`config.mk`:
```
export PLATFORM = ihp-sg13g2
export DESIGN_NAME = tensor_split_2
export DESIGN_NICKNAME = d
export VERILOG_FILES = /design/src/rtl/tensor_split_pkg.sv /design/src/rtl/stream_fifo2.sv /design/src/rtl/tensor_split_2.sv
export SDC_FILE = /design/constraint.sdc
export NUM_CORES = 1
export LEC_CHECK = 0
export CAP_MARGIN = 20
export CORE_MARGIN = 17
export CORE_UTILIZATION = 44
export CTS_CLUSTER_DIAMETER = 50
export DETAILED_ROUTE_END_ITERATION = 10
export DONT_BUFFER_PORTS = 1
export GPL_ROUTABILITY_DRIVEN = 0
export HOLD_SLACK_MARGIN = 0.06
export SLEW_MARGIN = 25
export SYNTH_ARGS = -nofsm -noshare
export SYNTH_HDL_FRONTEND = slang
export SYNTH_SLANG_ARGS = --single-unit
```
`constraint.sdc`:
```
create_clock -name ap_clk -period 1.1 [get_ports ap_clk]
set_input_delay 0.11 -clock ap_clk [delete_from_list [all_inputs] [get_ports ap_clk]]
set_output_delay 0.11 -clock ap_clk [all_outputs]
set_load 0.02 [all_outputs]
```
`src/rtl/tensor_split_pkg.sv`:
```
// Shared types and elaboration helpers for the tensor_split_2 stream splitter.
package tensor_split_pkg;

  typedef enum logic [1:0] {
    IDLE  = 2'd0,
    RUN   = 2'd1,
    DRAIN = 2'd2
  } state_e;

  localparam int DEF_DATA_WIDTH = 32;

  // A frame must hold a whole number of Output_1/Output_2 group pairs.
  function automatic bit frame_cfg_ok(input int frame_words, input int group_words);
    return (group_words >= 1) && (frame_words > 0) &&
           ((frame_words % (2 * group_words)) == 0);
  endfunction

endpackage

```
`src/rtl/stream_fifo2.sv`:
```
// Two-entry registered FIFO; head is the oldest entry, pushes while full are dropped.
module stream_fifo2 #(
  parameter int WIDTH = 32
) (
  input  logic             clk_i,
  input  logic             rst_i,
  input  logic             push_i,
  input  logic [WIDTH-1:0] data_i,
  input  logic             pop_i,
  output logic             full_o,
  output logic             empty_o,
  output logic [1:0]       count_o,
  output logic [WIDTH-1:0] head_o
);

  logic [WIDTH-1:0] mem_q [2];
  logic [WIDTH-1:0] mem_d [2];
  logic             wr_ptr_q, wr_ptr_d;
  logic             rd_ptr_q, rd_ptr_d;
  logic [1:0]       count_q, count_d;
  logic             do_push, do_pop;

  assign full_o  = (count_q == 2'd2);
  assign empty_o = (count_q == 2'd0);
  assign count_o = count_q;
  assign head_o  = mem_q[rd_ptr_q];

  // Full is taken from the registered count, so a same-cycle pop never admits a push.
  assign do_push = push_i && !full_o;
  assign do_pop  = pop_i && !empty_o;

  always_comb begin
    mem_d = mem_q;
    if (do_push) begin
      mem_d[wr_ptr_q] = data_i;
    end
    wr_ptr_d = wr_ptr_q ^ do_push;
    rd_ptr_d = rd_ptr_q ^ do_pop;
    count_d  = count_q + 2'(do_push) - 2'(do_pop);
  end

  always_ff @(posedge clk_i) begin
    if (rst_i) begin
      mem_q[0] <= '0;
      mem_q[1] <= '0;
      wr_ptr_q <= 1'b0;
      rd_ptr_q <= 1'b0;
      count_q  <= 2'd0;
    end else begin
      mem_q    <= mem_d;
      wr_ptr_q <= wr_ptr_d;
      rd_ptr_q <= rd_ptr_d;
      count_q  <= count_d;
    end
  end

endmodule

```
`src/rtl/tensor_split_2.sv`:
```
// Deals one ap_hs input stream in GROUP_WORDS-sized groups onto two ap_hs outputs.
// state | meaning: IDLE waits for ap_start | RUN accepts words | DRAIN empties both FIFOs
module tensor_split_2
  import tensor_split_pkg::*;
#(
  parameter int DATA_WIDTH  = DEF_DATA_WIDTH,
  parameter int GROUP_WORDS = 2,
  parameter int FRAME_WORDS = 1024
) (
  input  logic                  ap_clk,
  input  logic                  ap_rst,
  input  logic                  ap_start,
  output logic                  ap_done,
  output logic                  ap_idle,
  output logic                  ap_ready,
  input  logic [DATA_WIDTH-1:0] Input_1_V_V,
  input  logic                  Input_1_V_V_ap_vld,
  output logic                  Input_1_V_V_ap_ack,
  output logic [DATA_WIDTH-1:0] Output_1_V_V,
  output logic                  Output_1_V_V_ap_vld,
  input  logic                  Output_1_V_V_ap_ack,
  output logic [DATA_WIDTH-1:0] Output_2_V_V,
  output logic                  Output_2_V_V_ap_vld,
  input  logic                  Output_2_V_V_ap_ack
);

  localparam int GW = (GROUP_WORDS > 1) ? $clog2(GROUP_WORDS) : 1;
  localparam int FW = (FRAME_WORDS > 1) ? $clog2(FRAME_WORDS) : 1;

  if (!frame_cfg_ok(FRAME_WORDS, GROUP_WORDS)) begin : g_cfg_err
    $error("tensor_split_2: FRAME_WORDS must be a non-zero multiple of 2*GROUP_WORDS");
  end

  state_e          state_q, state_d;
  logic [GW-1:0]   grp_cnt_q, grp_cnt_d;
  logic [FW-1:0]   frm_cnt_q, frm_cnt_d;
  logic            sel_q, sel_d;

  logic            full1, empty1, full2, empty2;
  logic [1:0]      cnt1, cnt2;
  logic            push1, push2, pop1, pop2;
  logic            sel_full, in_xfer, last_in;
  logic            last1, last2, drain_fin;

  assign sel_full = sel_q ? full2 : full1;
  assign in_xfer  = (state_q == RUN) && !sel_full && Input_1_V_V_ap_vld;
  assign last_in  = (frm_cnt_q == FW'(FRAME_WORDS - 1));

  assign push1 = in_xfer && !sel_q;
  assign push2 = in_xfer && sel_q;
  assign pop1  = !empty1 && Output_1_V_V_ap_ack;
  assign pop2  = !empty2 && Output_2_V_V_ap_ack;

  // Drain finishes on the transfer that leaves both FIFOs empty.
  assign last1     = empty1 || (pop1 && (cnt1 == 2'd1));
  assign last2     = empty2 || (pop2 && (cnt2 == 2'd1));
  assign drain_fin = (state_q == DRAIN) && last1 && last2 && (pop1 || pop2);

  always_ff @(posedge ap_clk) begin
    if (ap_rst) begin
      state_q <= IDLE;
    end else begin
      state_q <= state_d;
    end
  end

  always_comb begin
    state_d = state_q;
    unique case (state_q)
      IDLE:    if (ap_start) state_d = RUN;
      RUN:     if (in_xfer && last_in) state_d = DRAIN;
      DRAIN:   if (drain_fin) state_d = IDLE;
      default: state_d = IDLE;
    endcase
  end

  always_comb begin
    ap_idle            = 1'b0;
    Input_1_V_V_ap_ack = 1'b0;
    ap_ready           = 1'b0;
    ap_done            = 1'b0;
    unique case (state_q)
      IDLE:  ap_idle = 1'b1;
      RUN: begin
        Input_1_V_V_ap_ack = !sel_full;
        ap_ready           = in_xfer && last_in;
      end
      DRAIN: ap_done = drain_fin;
      default: ;
    endcase
  end

  always_comb begin
    grp_cnt_d = grp_cnt_q;
    frm_cnt_d = frm_cnt_q;
    sel_d     = sel_q;
    if ((state_q == IDLE) && ap_start) begin
      grp_cnt_d = '0;
      frm_cnt_d = '0;
      sel_d     = 1'b0;
    end else if (in_xfer) begin
      frm_cnt_d = frm_cnt_q + FW'(1);
      if (grp_cnt_q == GW'(GROUP_WORDS - 1)) begin
        grp_cnt_d = '0;
        sel_d     = !sel_q;
      end else begin
        grp_cnt_d = grp_cnt_q + GW'(1);
      end
    end
  end

  always_ff @(posedge ap_clk) begin
    if (ap_rst) begin
      grp_cnt_q <= '0;
      frm_cnt_q <= '0;
      sel_q     <= 1'b0;
    end else begin
      grp_cnt_q <= grp_cnt_d;
      frm_cnt_q <= frm_cnt_d;
      sel_q     <= sel_d;
    end
  end

  stream_fifo2 #(.WIDTH(DATA_WIDTH)) u_fifo1 (
    .clk_i   (ap_clk),
    .rst_i   (ap_rst),
    .push_i  (push1),
    .data_i  (Input_1_V_V),
    .pop_i   (pop1),
    .full_o  (full1),
    .empty_o (empty1),
    .count_o (cnt1),
    .head_o  (Output_1_V_V)
  );

  stream_fifo2 #(.WIDTH(DATA_WIDTH)) u_fifo2 (
    .clk_i   (ap_clk),
    .rst_i   (ap_rst),
    .push_i  (push2),
    .data_i  (Input_1_V_V),
    .pop_i   (pop2),
    .full_o  (full2),
    .empty_o (empty2),
    .count_o (cnt2),
    .head_o  (Output_2_V_V)
  );

  assign Output_1_V_V_ap_vld = !empty1;
  assign Output_2_V_V_ap_vld = !empty2;

endmodule

```
=== Word-level counts from Yosys, hierarchy flattened ===
Index checks and enable logic that the tools add are counted.

* Register bits after elaboration: 150
* Input port bits: 38
* Output and inout port bits: 70
* Word-level logic and storage cells: 100

* $add $sub $neg: 6
* Order comparisons: 6
* Equal/unequal tests: 10
* Multiplexer cells: 22
* Bitwise gates (word level): 8
* Reductions and logical operators: 34

{| class="wikitable"
|+ Operators with widths
! kind !! count
|-
| $mux W32 || 8
|-
| $bwmux W64 || 2
|-
| $demux W32 S1 || 2
|-
| $logic_and A1 B1 Y1 || 19
|-
| $add A10 B1 Y10 const B || 1
|-
| $eq A10 B10 Y1 const B || 1
|-
| $ge A2 B2 Y1 const B || 4
|-
| $not A1 Y2 || 4
|-
| $eq A2 B1 Y1 const B || 3
|-
| $eq A2 B2 Y1 const B || 3
|-
| $logic_not A1 Y1 || 6
|-
| $logic_not A2 Y1 || 3
|-
| $mux W1 || 6
|-
| $mux W2 || 3
|-
| $pmux W2 S3 || 1
|-
| $add A2 B1 Y2 || 2
|-
| $lt A2 B1 Y1 const B || 2
|-
| $ne A2 B2 Y1 const B || 2
|-
| $sub A2 B1 Y2 || 2
|-
| $xor A1 B1 Y1 || 4
|-
| $logic_or A1 B1 Y1 || 3
|-
| $reduce_and A3 Y1 || 1
|-
| $ne A2 B1 Y1 const B || 1
|-
| $reduce_and A2 Y1 || 1
|-
| 2 further kinds || 2
|}

=== Depth between registers and ports, before layout ===
Gate-level depths: netlist (run 1).

* Word-level depth: 10
* Mapped depth: 7

=== By module ===
From an unflattened synthesis (run 1), not the netlist that was laid out.

* Cells, all modules: 703
* Area, all modules: 14,658.5 sq um

{| class="wikitable"
|+ By module, submodules not included
! module !! times used !! cells an instance !! area each (sq um)
|-
| stream_fifo2 || 2 || 306 || 6,609.9
|-
| tensor_split_2 || 1 || 91 || 1,438.8
|}

=== Worst setup path after synthesis (run 1) ===
Ideal clock, no wire load.

* Path kind: register to register
* Start point: register state_q[1]
* End point: register u_fifo2.mem_q[0] (netlist bit)
* Library setup time: 0.128 ns
* Arrival time: 1.016 ns
* Path slack: -0.044 ns
* Stages on the path, launching flop included: 8
* Buffers on the path: 3
* Cell sequence: dfrbpq_1 nand3b_1 buf_4 buf_16 nor4_2 buf_8 nand2_2 a21oi_2

* Longest elaborated chain between the ends: 5

{| class="wikitable"
|+ RTL lines
! item !! RTL line !! text
|-
| start: declaration || tensor_split_2.sv:34 || <nowiki>state_e state_q, state_d;</nowiki>
|-
| start signal: assignment || tensor_split_2.sv:63 || <nowiki>state_q <= state_d;</nowiki>
|-
| $eq A2 B1 Y1 || tensor_split_2.sv:46 || <nowiki>assign in_xfer = (state_q == RUN) && !sel_full && Input_1_V_V_ap_vld;</nowiki>
|-
| $logic_and A1 B1 Y1 (2 in a row) || tensor_split_2.sv:46 ||
|-
| $logic_and A1 B1 Y1 || tensor_split_2.sv:50 || <nowiki>assign push2 = in_xfer && sel_q;</nowiki>
|-
| $logic_and A1 B1 Y1 || stream_fifo2.sv:29 || <nowiki>assign do_push = push_i && !full_o;</nowiki>
|-
| end signal: assignment || stream_fifo2.sv:50 || <nowiki>mem_q <= mem_d;</nowiki>
|-
| end: declaration || stream_fifo2.sv:16 || <nowiki>logic [WIDTH-1:0] mem_q [2];</nowiki>
|}

Every way passes these cells.
A chain may end at the register's enable or synchronous reset.

=== Final worst setup path (run 1) ===
* Start point: register frm_cnt_q[1]
* End point: output port ap_ready

* Longest elaborated chain between the ends: 3

{| class="wikitable"
|+ RTL lines
! item !! RTL line !! text
|-
| start: declaration || tensor_split_2.sv:36 || <nowiki>logic [FW-1:0] frm_cnt_q, frm_cnt_d;</nowiki>
|-
| start signal: assignment || tensor_split_2.sv:119 || <nowiki>frm_cnt_q <= frm_cnt_d;</nowiki>
|-
| $eq A10 B10 Y1 || tensor_split_2.sv:47 || <nowiki>assign last_in = (frm_cnt_q == FW'(FRAME_WORDS - 1));</nowiki>
|-
| $logic_and A1 B1 Y1 || tensor_split_2.sv:86 || <nowiki>ap_ready = in_xfer && last_in;</nowiki>
|-
| $mux W1 || tensor_split_2.sv:82 || <nowiki>unique case (state_q)</nowiki>
|-
| end: declaration || tensor_split_2.sv:15 || <nowiki>output logic ap_ready,</nowiki>
|}

Every way passes these cells.

==> out/results.txt, run 1 <==
Status -> complete, but fails checks
Failing checks -> negative hold slack, max-fanout violations, negative setup slack
CTS Buf Count -> 49
Clock Latency Late Sink -> 0.38 ns
Nets -> 1142
Area Growth Syn to Fin -> 50.7%
Core area -> 31000 um2
Fin cells -> 1113
Reg2Reg Depth -> 9
Share of layout cells above drive strength 1 -> 53.7%
Sequential area share after synthesis -> 52.5%
Syn Area/Cell -> 17.8 um2
Ys flop type -> dfrbpq_1
Post-synth top area share -> 52.5%
Worst Skew -> 0.00791 ns
# diodes -> 0
Share of total power in combinational logic -> 5.4%
R2r setup slk -> -0.15 ns
TNS Setup -> -15.14 ns
Slew headroom -> 89.7%
Terminus of the critical flop-to-flop path -> u_fifo2.mem_q[12]$_SDFFE_PP0P_
CTS tree -> built
Clock root buffer -> buf_8
Fin. Hold Viols -> 138
Synth top area cells -> dfrbpq_1 52%, nand2_1 10%, mux2_1 9.5%
Register area -> 7360 um2
Critical path destination -> ap_ready
Global route overflow -> 0
Register share of total power -> 51.4%
Max Root-Sink Buffers -> 3
Tcrit/Tclk final -> 120%
Peak supply drop -> 7990 uV
Port buffer count -> 0
Lkg Pwr -> 829 nW
Initial DRC count -> 203
Hold wc startpoint -> ap_rst
Clock Sink Count -> 150
H-Tree Level Count -> 5
Routed length per instance -> 26.8 um
Min cycle time layout -> 1.33 ns
First-pass DRT Iterations -> 4
Setup WS post-layout -> -0.225 ns
Worst EP required -> 0.99 ns
Die area -> 45100 um2
Row Count -> 46
Routed Antenna Nets -> 0
Switching share of power -> 16.3%
Well Taps -> 0
Initial antenna violation count -> 0
Cell Int Power -> 12.2 mW
Max-Cap Viols -> 0
Worst-Margin Slew -> 0.259 ns
Final setup violation count -> 152
Largest net degree at the start of global routing -> 141
Ports -> 108
Inst Count DP -> 978
Switch Pwr -> 2.38 mW
Startpoint types -> flop
Chip height -> 212 um
RSZ-0062 raised after global routing -> true
Slew Viols, Final -> 0
DR vias/cell -> 5.49
Power Density -> 693 nW/um2
CP Max Fanout -> 2
DRC -> 0
Post-synth cell types -> 33
Hpwl dp -> 19300 um
Total number of vias -> 6114
WHS -> -0.178 ns
Setup crit end kind -> output pin
Post-place setup slack -> -0.0682 ns
Max-fanout violation count -> 1
Critical path arrival -> 1.22 ns
PnR Total Power -> 14.6 mW
First-pass GRT wire length -> 45400 um
Post-Route WL -> 29800 um
Leading area contributor after synthesis -> dfrbpq_1
Clock share of power -> 43.2%
Syn Inst Count -> 786
Top-count cell post-synth -> nand2_1
FMAX -> 0.755 GHz
CP Class -> flop to output pin
Fillers -> 1361
Vias in the first global route -> 6528
Synth Cell Area -> 14000 um2
RR Startpoint -> state_q[1]$_SDFFE_PP0P_
Synth cell count leaders -> 200 x nand2_1, 150 x dfrbpq_1, 79 x a21oi_1
Hold crit path type -> input port to flop
Overall track demand over capacity in global routing -> 8.72%
Initial Util -> 45.2%
Cts hold-fix bufs -> 36
Worst-path clk slew -> 0.02 ns
Synthesis-stage register bit count -> 150
Worst Setup SP -> frm_cnt_q[1]$_SDFFE_PP0P_
Synthesis Warnings -> 1
Multi-input gate area in the final layout -> 7130 um2
Die X -> 212 um
-- area by class of cell --
cell class	instances	share of cell area, %
Sequential cell	150	34.9
Tie cell	150	5.16
Clock inverter	10	0.258
Multi-Input combinational cell	562	33.8
Inverter	11	0.301
Timing Repair Buffer	180	18.5
Clock buffer	50	7.16
-- stage by stage --
step,utilization (%),cell area (um2),hold slack [ns]
6_report,68.1,21100,-0.178
5_1_grt,68.1,21100,-0.156
4_1_cts,64.4,19900,-0.134
3_5_place_dp,50.9,15800,0.214
3_3_place_gp,50.9,15800,0.212
2_1_floorplan,-,15100,0.209
-- flip-flops by register name, indices dropped and copies added (netlist names) --
name,cells
u_fifo2.rd_ptr_q,1
u_fifo1.mem_q,64
sel_q,1
u_fifo1.wr_ptr_q,1
grp_cnt_q,1
u_fifo2.count_o,2
frm_cnt_q,10
u_fifo1.rd_ptr_q,1
u_fifo1.count_o,2
state_q,2
u_fifo2.mem_q,64
u_fifo2.wr_ptr_q,1
-- routing by layer --
metal | vias up | wire, um | GRT usage [%]
Metal1 | 3250 | - | -
Metal2 | 2819 | 17000 | 21.9
Metal3 | 45 | 12600 | 13.8
Metal4 | 0 | 257 | 0
Metal5 | - | 0 | 0
-- critical path, stage by stage, from the launching register on --
cell      delay (ns)
dfrbpq_1        0.18
and4_1          0.17
nand4_1         0.13
or4_1           0.23
inv_2           0.05
buf_8           0.08
-- power groups by stage --
stage / clock (mW) / sequential (mW) / combinational, mW
after global routing: 6.67 / 7.52 / 0.850
after detailed placement: 0 / 7.57 / 0.400
after global placement: 0 / 7.57 / 0.395
final: 6.31 / 7.52 / 0.787
after CTS: 6.39 / 7.51 / 0.680
after floorplan: 0 / 7.56 / 0.333
-- cells in the final DEF (no fill, tap or decap), types with 2 or more instances in the layout --
master | Yosys | routed
or2_1 | 4 | 3
nor2b_2 | 0 | 6
nand2_2 | 60 | 224
buf_8 | 6 | 85
xor2_1 | 3 | 3
dfrbpq_2 | 0 | 5
dfrbpq_1 | 150 | 145
nor2_1 | 17 | 16
nand4_1 | 2 | 2
nor4_1 | 6 | 3
a21oi_1 | 79 | 14
or3_1 | 4 | 4
a21o_1 | 2 | 2
tiehi | 1 | 150
and2_1 | 6 | 6
buf_16 | 1 | 52
nand2b_1 | 4 | 3
a21oi_2 | 60 | 125
buf_1 | 41 | 37
mux2_1 | 73 | 12
o21ai_1 | 7 | 7
nand3_1 | 3 | 3
nor3_2 | 0 | 7
mux2_2 | 0 | 61
nand2_1 | 200 | 36
inv_1 | 10 | 19
inv_2 | 1 | 2
nor2b_1 | 10 | 4
or4_1 | 6 | 6
nor4_2 | 4 | 7
buf_4 | 4 | 2
dlygate4sd3_1 | 0 | 35
buf_2 | 10 | 19
-- timing repair --
action,in CTS,in global routing
endpoints found under the hold margin,140,138
pin swaps,126,62
setup buffers,30,19
resized for setup,299,180
endpoints found under the setup margin,191,212
-- worst min path at each step --
stage,end,slack [ns],cells after the start
after detailed placement,u_fifo2.mem_q[27]$_SDFFE_PP0P_,0.21,2
after floorplan,u_fifo2.mem_q[0]$_SDFFE_PP0P_,0.21,2
final,state_q[0]$_SDFFE_PP0P_,-0.18,1
after global routing,state_q[0]$_SDFFE_PP0P_,-0.16,1
after global placement,u_fifo2.mem_q[62]$_SDFFE_PP0P_,0.21,2
after CTS,u_fifo2.mem_q[57]$_SDFFE_PP0P_,-0.13,1
-- kinds of logic (layout without fill, tap and decap cells) --
logic type / Yosys count / in the layout / synth area share (%)
and+or+nand+nor: 336 / 336 / 20.6
DFF: 150 / 150 / 52.5
AOI/OAI and AO/OA: 149 / 149 / 12.0
muxes: 73 / 73 / 9.46
buffers and inverters: 73 / 251 / 4.96
xor gates and xnor gates: 4 / 4 / 0.415
other: 1 / 150 / 0.0518
Note: power is estimated with default switching activity, not from simulation.
==> inputs of run 2 (changes only) <==
==> constraint.sdc (replaced) <==
create_clock -name ap_clk -period 1.1 [get_ports ap_clk]
set_input_delay 0.33 -clock ap_clk [delete_from_list [all_inputs] [get_ports ap_clk]]
set_output_delay 0.33 -clock ap_clk [all_outputs]
set_load 0.02 [all_outputs]
==> out/results.txt, run 2 (synthesis gave the netlist of run 1 again) <==
Worst-path clk slew -> 0.03 ns (about the same)
Most frequent cells in the layout -> 173 x nand2_1, 150 x tiehi, 144 x dfrbpq_1, 87 x nand2_2, 74 x buf_8
CTS tree -> built
CP Max Fanout -> 2 (unchanged)
Cell Int Power -> 12.2 mW (-0.51%)
Post-Route WL -> 28800 um (-3.3%)
Total number of vias -> 6022 (-1.5%)
DRC -> 0 (unchanged)
Ports -> 108 (unchanged)
Port buffer count -> 0 (unchanged)
First-pass GRT wire length -> 44100 um (-3.0%)
Hpwl dp -> 19400 um (+0.37%)
WHS -> 0.0459 ns (+0.224 ns)
Tcrit/Tclk final -> 135% (+14 points)
Clock Latency Late Sink -> 0.37 ns (about the same)
Metal3 WL -> 12600 um (about the same)
Initial Util -> 45.2% (unchanged)
# diodes -> 0 (unchanged)
Slew Viols, Final -> 0 (unchanged)
Overall track demand over capacity in global routing -> 8.48% (-0.24 points)
Worst Path Buf+Inv -> 3 (+1)
Hold crit path type -> input port to flop
Fin. Hold Viols -> 0 (-100%)
Max Root-Sink Buffers -> 3 (unchanged)
Wire length on Metal2 -> 16000 um (-5.8%)
CTS Buf Count -> 49 (unchanged)
Switching share of power -> 15.7% (-0.62 points)
Vias in the first global route -> 6517 (-0.17%)
H-Tree Level Count -> 5 (unchanged)
Largest net degree at the start of global routing -> 132 (-6.4%)
Switch Pwr -> 2.26 mW (-5.0%)
Clock root buffer -> buf_8
Inst Count DP -> 985 (+0.72%)
Register share of total power -> 52.1% (+0.7 points)
Setup crit end kind -> output pin
Area Growth Syn to Fin -> 39.5%
Min cycle time layout -> 1.48 ns (+0.159 ns)
First-pass DRT Iterations -> 4 (unchanged)
Slew headroom -> 90.0% (+0.26 points)
Worst-Margin Slew -> 0.252 ns (-0.00655 ns)
Max-fanout violation count -> 1 (unchanged)
TNS Setup -> -33.85 ns (-18.70 ns)
RSZ-0062 raised after global routing -> true
Share of total power in combinational logic -> 4.8% (-0.6 points)
Routed length per instance -> 25.6 um (-4.5%)
Global route overflow -> 0 (unchanged)
Share of layout cells above drive strength 1 -> 34.5% (-19 points)
Peak supply drop -> 13700 uV (+71%)
Startpoint types -> flop
Well Taps -> 0 (unchanged)
Initial DRC count -> 305 (+50%)
Critical path arrival -> 1.15 ns (-0.07 ns)
Routed Antenna Nets -> 0 (unchanged)
Lkg Pwr -> 876 nW (+5.7%)
Slowest stage delay, CP -> 0.23 ns (about the same)
Chip height -> 212 um (unchanged)
Slowest CP cell -> or4_1
Final setup violation count -> 210 (+38%)
Power Density -> 739 nW/um2 (+6.7%)
Top Registers -> u_fifo1.mem_q (64), u_fifo2.mem_q (64), frm_cnt_q (10)
Core area -> 31000 um2 (unchanged)
Metal4 wire length -> 251 um (-2.3%)
Clock share of power -> 43.2% (about the same)
CP Class -> flop to output pin
Worst Skew -> 0.00592 ns (-0.00199 ns)
Commonest non-fill, non-tap cell in the layout -> nand2_1
Die area -> 45100 um2 (unchanged)
Top delay family on crit path -> simple AND/OR/NAND/NOR gates
CP cell instances -> nand3b_1, buf_8, buf_16, or4_1, inv_4
Initial antenna violation count -> 0 (unchanged)
PnR Total Power -> 14.4 mW (-1.2%)
Setup WS post-layout -> -0.384 ns (-0.159 ns)
Die X -> 212 um (unchanged)
Fin cells -> 1127 (+1.3%)
Nets -> 1157 (+1.3%)
FMAX -> 0.674 GHz (-11%)
Max-Cap Viols -> 0 (unchanged)
Worst EP required -> 0.77 ns (-0.22 ns)
Row Count -> 46 (unchanged)
Clock Sink Count -> 150 (unchanged)
Failing checks -> max-fanout violations, negative setup slack
DR vias/cell -> 5.34 (-2.7%)
Status -> complete, but fails checks
-- run 2: cell types whose count changed in the layout (fill, tap and decap cells not counted), moves of 5 or more --
cell,before,now
buf_2,19,31
buf_8,85,74
buf_1,37,51
buf_16,52,30
nand2_2,224,87
nor3_1,1,6
a21oi_1,14,71
a21oi_2,125,68
nand2_1,36,173
dlygate4sd3_1,35,48
nor3_2,7,2
buf_4,2,10
-- run 2: layout make-up --
type,count,area (um2)
repair buffers,195,3180
flip-flops and latches,150,7360
inverters,11,70.8
multi-input cells,562,6280
fillers,1528,11400
clock inverters,10,54.4
tie cells,150,1090
clock buffers,49,1500
-- run 2: stage by stage --
step	util (%)	instance area [um2]	setup slack, ns
floorplan	-	15100	-0.150
global placement	51.5	15900	-0.154
detailed placement	51.5	15900	-0.155
CTS	60.7	18800	-0.401
global route	63.1	19500	-0.485
finish	63.1	19500	-0.384
-- run 2: worst register-to-register path: stages, from the launching register on --
cell	delay, ns
dfrbpq_1	0.17
nand3b_1	0.14
buf_8	0.12
buf_8	0.08
buf_16	0.07
buf_8	0.07
or4_1	0.19
buf_2	0.11
buf_2	0.10
nand2_1	0.06
a21oi_1	0.07
-- run 2: worst paths after layout --
path | start | end | slack (ns) | depth (start not counted)
max reg2reg | state_q[1]$_SDFFE_PP0P_ | u_fifo1.mem_q[60]$_SDFFE_PP0P_ | -0.20 | 10
max | state_q[1]$_SDFFE_PP0P_ | ap_ready | -0.38 | 5
min reg2reg | u_fifo1.mem_q[0]$_SDFFE_PP0P_ | u_fifo1.mem_q[0]$_SDFFE_PP0P_ | 0.29 | 2
min | ap_rst | u_fifo2.mem_q[60]$_SDFFE_PP0P_ | 0.05 | 1
-- run 2: power groups by stage --
stage               logic (mW)  registers (mW)  clock network [mW]
finish                   0.686            7.51                6.23
floorplan                0.338            7.56                   0
global placement         0.409            7.57                   0
global route             0.744            7.51                6.59
CTS                      0.613            7.51                6.32
detailed placement       0.414            7.57                   0
-- run 2: repair_timing --
item / CTS / global route
setup buffers: 25 / 11
endpoints found under the hold margin: 115 / 11
hold buffers: 36 / 12
pin swaps: 11 / 12
resized for setup: 114 / 71
setup endpoints to repair: 179 / 217
-- run 2: routing by layer --
metal | up-vias | GRT usage (%) | part of all wire (%)
Metal1 | 3264 | - | -
Metal2 | 2708 | 20.9 | 56
Metal3 | 48 | 13.7 | 44
Metal4 | 2 | 0 | 0.87
Metal5 | - | 0 | 0.017
==> inputs of run 3 (changes only) <==
--- a/config.mk
+++ b/config.mk
@@ -13,6 +13,7 @@
 export DONT_BUFFER_PORTS = 1
 export GPL_ROUTABILITY_DRIVEN = 0
 export HOLD_SLACK_MARGIN = 0.06
+export MAX_ROUTING_LAYER = Metal4
 export SLEW_MARGIN = 25
 export SYNTH_ARGS = -nofsm -noshare
 export SYNTH_HDL_FRONTEND = slang
==> constraint.sdc (replaced) <==
create_clock -name ap_clk -period 1.61 [get_ports ap_clk]
set_input_delay 0.483 -clock ap_clk [delete_from_list [all_inputs] [get_ports ap_clk]]
set_output_delay 0.483 -clock ap_clk [all_outputs]
set_load 0.02 [all_outputs]
==> out/results.txt, run 3 (synthesis gave the netlist of run 1 again) <==
Initial Util -> 45.2% (unchanged)
Slew Viols, Final -> 0 (unchanged)
Largest net degree at the start of global routing -> 141 (+6.8%)
Wire length on Metal2 -> 14200 um (-11%)
Well Taps -> 0 (unchanged)
Row Count -> 46 (unchanged)
Metal3 WL -> 11700 um (-6.7%)
Top delay family on crit path -> simple AND/OR/NAND/NOR gates
DR vias/cell -> 5.52 (+3.3%)
Port buffer count -> 0 (unchanged)
Max Root-Sink Buffers -> 3 (unchanged)
First-pass DRT Iterations -> 4 (unchanged)
Slew headroom -> 89.4% (-0.54 points)
DRC -> 0 (unchanged)
Most frequent cells in the layout -> 200 x nand2_1, 150 x tiehi, 142 x dfrbpq_1, 79 x a21oi_1, 62 x mux2_1
Startpoint types -> flop
Area Growth Syn to Fin -> 21.8%
Worst path depth -> 4 (-1)
Slowest stage delay, CP -> 0.24 ns (about the same)
Fin cells -> 1014 (-10%)
Chip height -> 212 um (unchanged)
Critical path arrival -> 1.15 ns (about the same)
Setup crit end kind -> output pin
Initial DRC count -> 219 (-28%)
Routed Antenna Nets -> 0 (unchanged)
PnR Total Power -> 9.66 mW (-33%)
RSZ-0062 raised after global routing -> true
Worst Skew -> 0.00356 ns (-0.00236 ns)
Worst-path clk slew -> 0.02 ns (about the same)
Cts hold-fix bufs -> 0 (-100%)
Ports -> 108 (unchanged)
Post-Route WL -> 26400 um (-8.6%)
Metal4 wire length -> 411 um (+64%)
Worst EP required -> 1.13 ns (+0.36 ns)
Failing checks -> max-fanout violations, negative setup slack
Clock Latency Late Sink -> 0.37 ns (about the same)
Hpwl dp -> 19100 um (-1.7%)
Max-fanout violation count -> 1 (unchanged)
CP Max Fanout -> 2 (unchanged)
Hold crit path type -> input port to flop
Fillers -> 1701 (+11%)
Post-place setup slack -> 0.0993 ns (+0.254 ns)
Slowest CP cell -> or4_1
Routed length per instance -> 26.0 um (+1.6%)
H-Tree Level Count -> 5 (unchanged)
Global route overflow -> 0 (unchanged)
Die area -> 45100 um2 (unchanged)
Nets -> 1044 (-9.8%)
Final setup violation count -> 1 (-99.5%)
Inst Count DP -> 941 (-4.5%)
Status -> complete, but fails checks
CP Class -> flop to output pin
FMAX -> 0.611 GHz
Total number of vias -> 5595 (-7.1%)
Overall track demand over capacity in global routing -> 10.9% (+2.4 points)
Initial antenna violation count -> 0 (unchanged)
Reg2Reg Depth -> 7 (-3)
Hold-critical path depth -> 1 (unchanged)
First-pass GRT wire length -> 40500 um (-8.0%)
Commonest non-fill, non-tap cell in the layout -> nand2_1
Setup WS post-layout -> -0.0263 ns (+0.357 ns)
Worst Path Buf+Inv -> 1 (-2)
CP cell instances -> and4_1, nand4_1, or4_1, inv_4
Top Registers -> u_fifo1.mem_q (64), u_fifo2.mem_q (64), frm_cnt_q (10)
CTS tree -> built
Worst-Margin Slew -> 0.266 ns (+0.0135 ns)
Highest metal used -> Metal4
Lkg Pwr -> 970 nW (+11%)
Final core occ -> 55.1% (-8.0 points)
Min cycle time layout -> 1.64 ns
Core area -> 31000 um2 (unchanged)
Share of layout cells above drive strength 1 -> 23.9% (-11 points)
Max-Cap Viols -> 0 (unchanged)
CTS Buf Count -> 49 (unchanged)
Fin. Hold Viols -> 0 (unchanged)
Peak supply drop -> 5890 uV (-57%)
Tcrit/Tclk final -> 102%
R2r setup slk -> 0.31 ns (+0.51 ns)
# diodes -> 0 (unchanged)
Clock root buffer -> buf_8
Power Density -> 567 nW/um2 (-23%)
Vias in the first global route -> 5918 (-9.2%)
Die X -> 212 um (unchanged)
Clock Sink Count -> 150 (unchanged)
[run 3: cell count changes in the layout (fill, tap and decap cells not counted), moves of 22 or more]
cell / delta
nand2_2: -27
buf_8: -27
buf_2: -22
mux2_1: +54
mux2_2: -54
nand2_1: +27
dlygate4sd3_1: -48
[run 3: worst paths after layout]
| check | start | to |
|---|---|---|
| setup / recovery | frm_cnt_q[3]$_SDFFE_PP0P_ | ap_ready |
| hold / removal | ap_rst | state_q[0]$_SDFFE_PP0P_ |
| setup reg to reg | state_q[0]$_SDFFE_PP0P_ | u_fifo1.count_o[1]$_SDFF_PP0_ |
| hold reg to reg | u_fifo1.mem_q[49]$_SDFFE_PP0P_ | u_fifo1.mem_q[49]$_SDFFE_PP0P_ |
[run 3: routing by layer]
layer   vias to the layer above  GRT usage, %
Metal1                     3045             -
Metal3                       67          12.9
Metal4                        0             0
Metal2                     2483          19.1
Metal5                        -             -
[run 3: stage by stage]
step           setup TNS, ns  hold slack [ns]  cell area [um2]
4_1_cts              -0.0453            0.180            16900
3_5_place_dp               0            0.288            15300
6_report             -0.0263            0.198            17100
5_1_grt               -0.136            0.175            17100
3_3_place_gp               0            0.285            15300
2_1_floorplan              0            0.277            15100
[run 3: power breakdown]
group          total (mW)  switching (mW)  internal [mW]
Combinational       0.266           0.164          0.102
Sequential           5.13          0.0192           5.12
Clock                4.26            1.30           2.96
[run 3: timing repair]
action,CTS,global route
pin swaps,3,1
setup buffers,7,7
cloned,0,0
endpoints found under the setup margin,49,44
resized for setup,17,15
[run 3: layout make-up]
class / count / area (um2) / share of cell area (%)
tie: 150 / 1090 / 6.38
clock buffer: 49 / 1500 / 8.82
multi-input combinational: 562 / 5990 / 35.1
sequential: 150 / 7360 / 43.2
timing repair buffer: 82 / 992 / 5.82
clock inverter: 10 / 54.4 / 0.319
inverter: 11 / 67.1 / 0.394
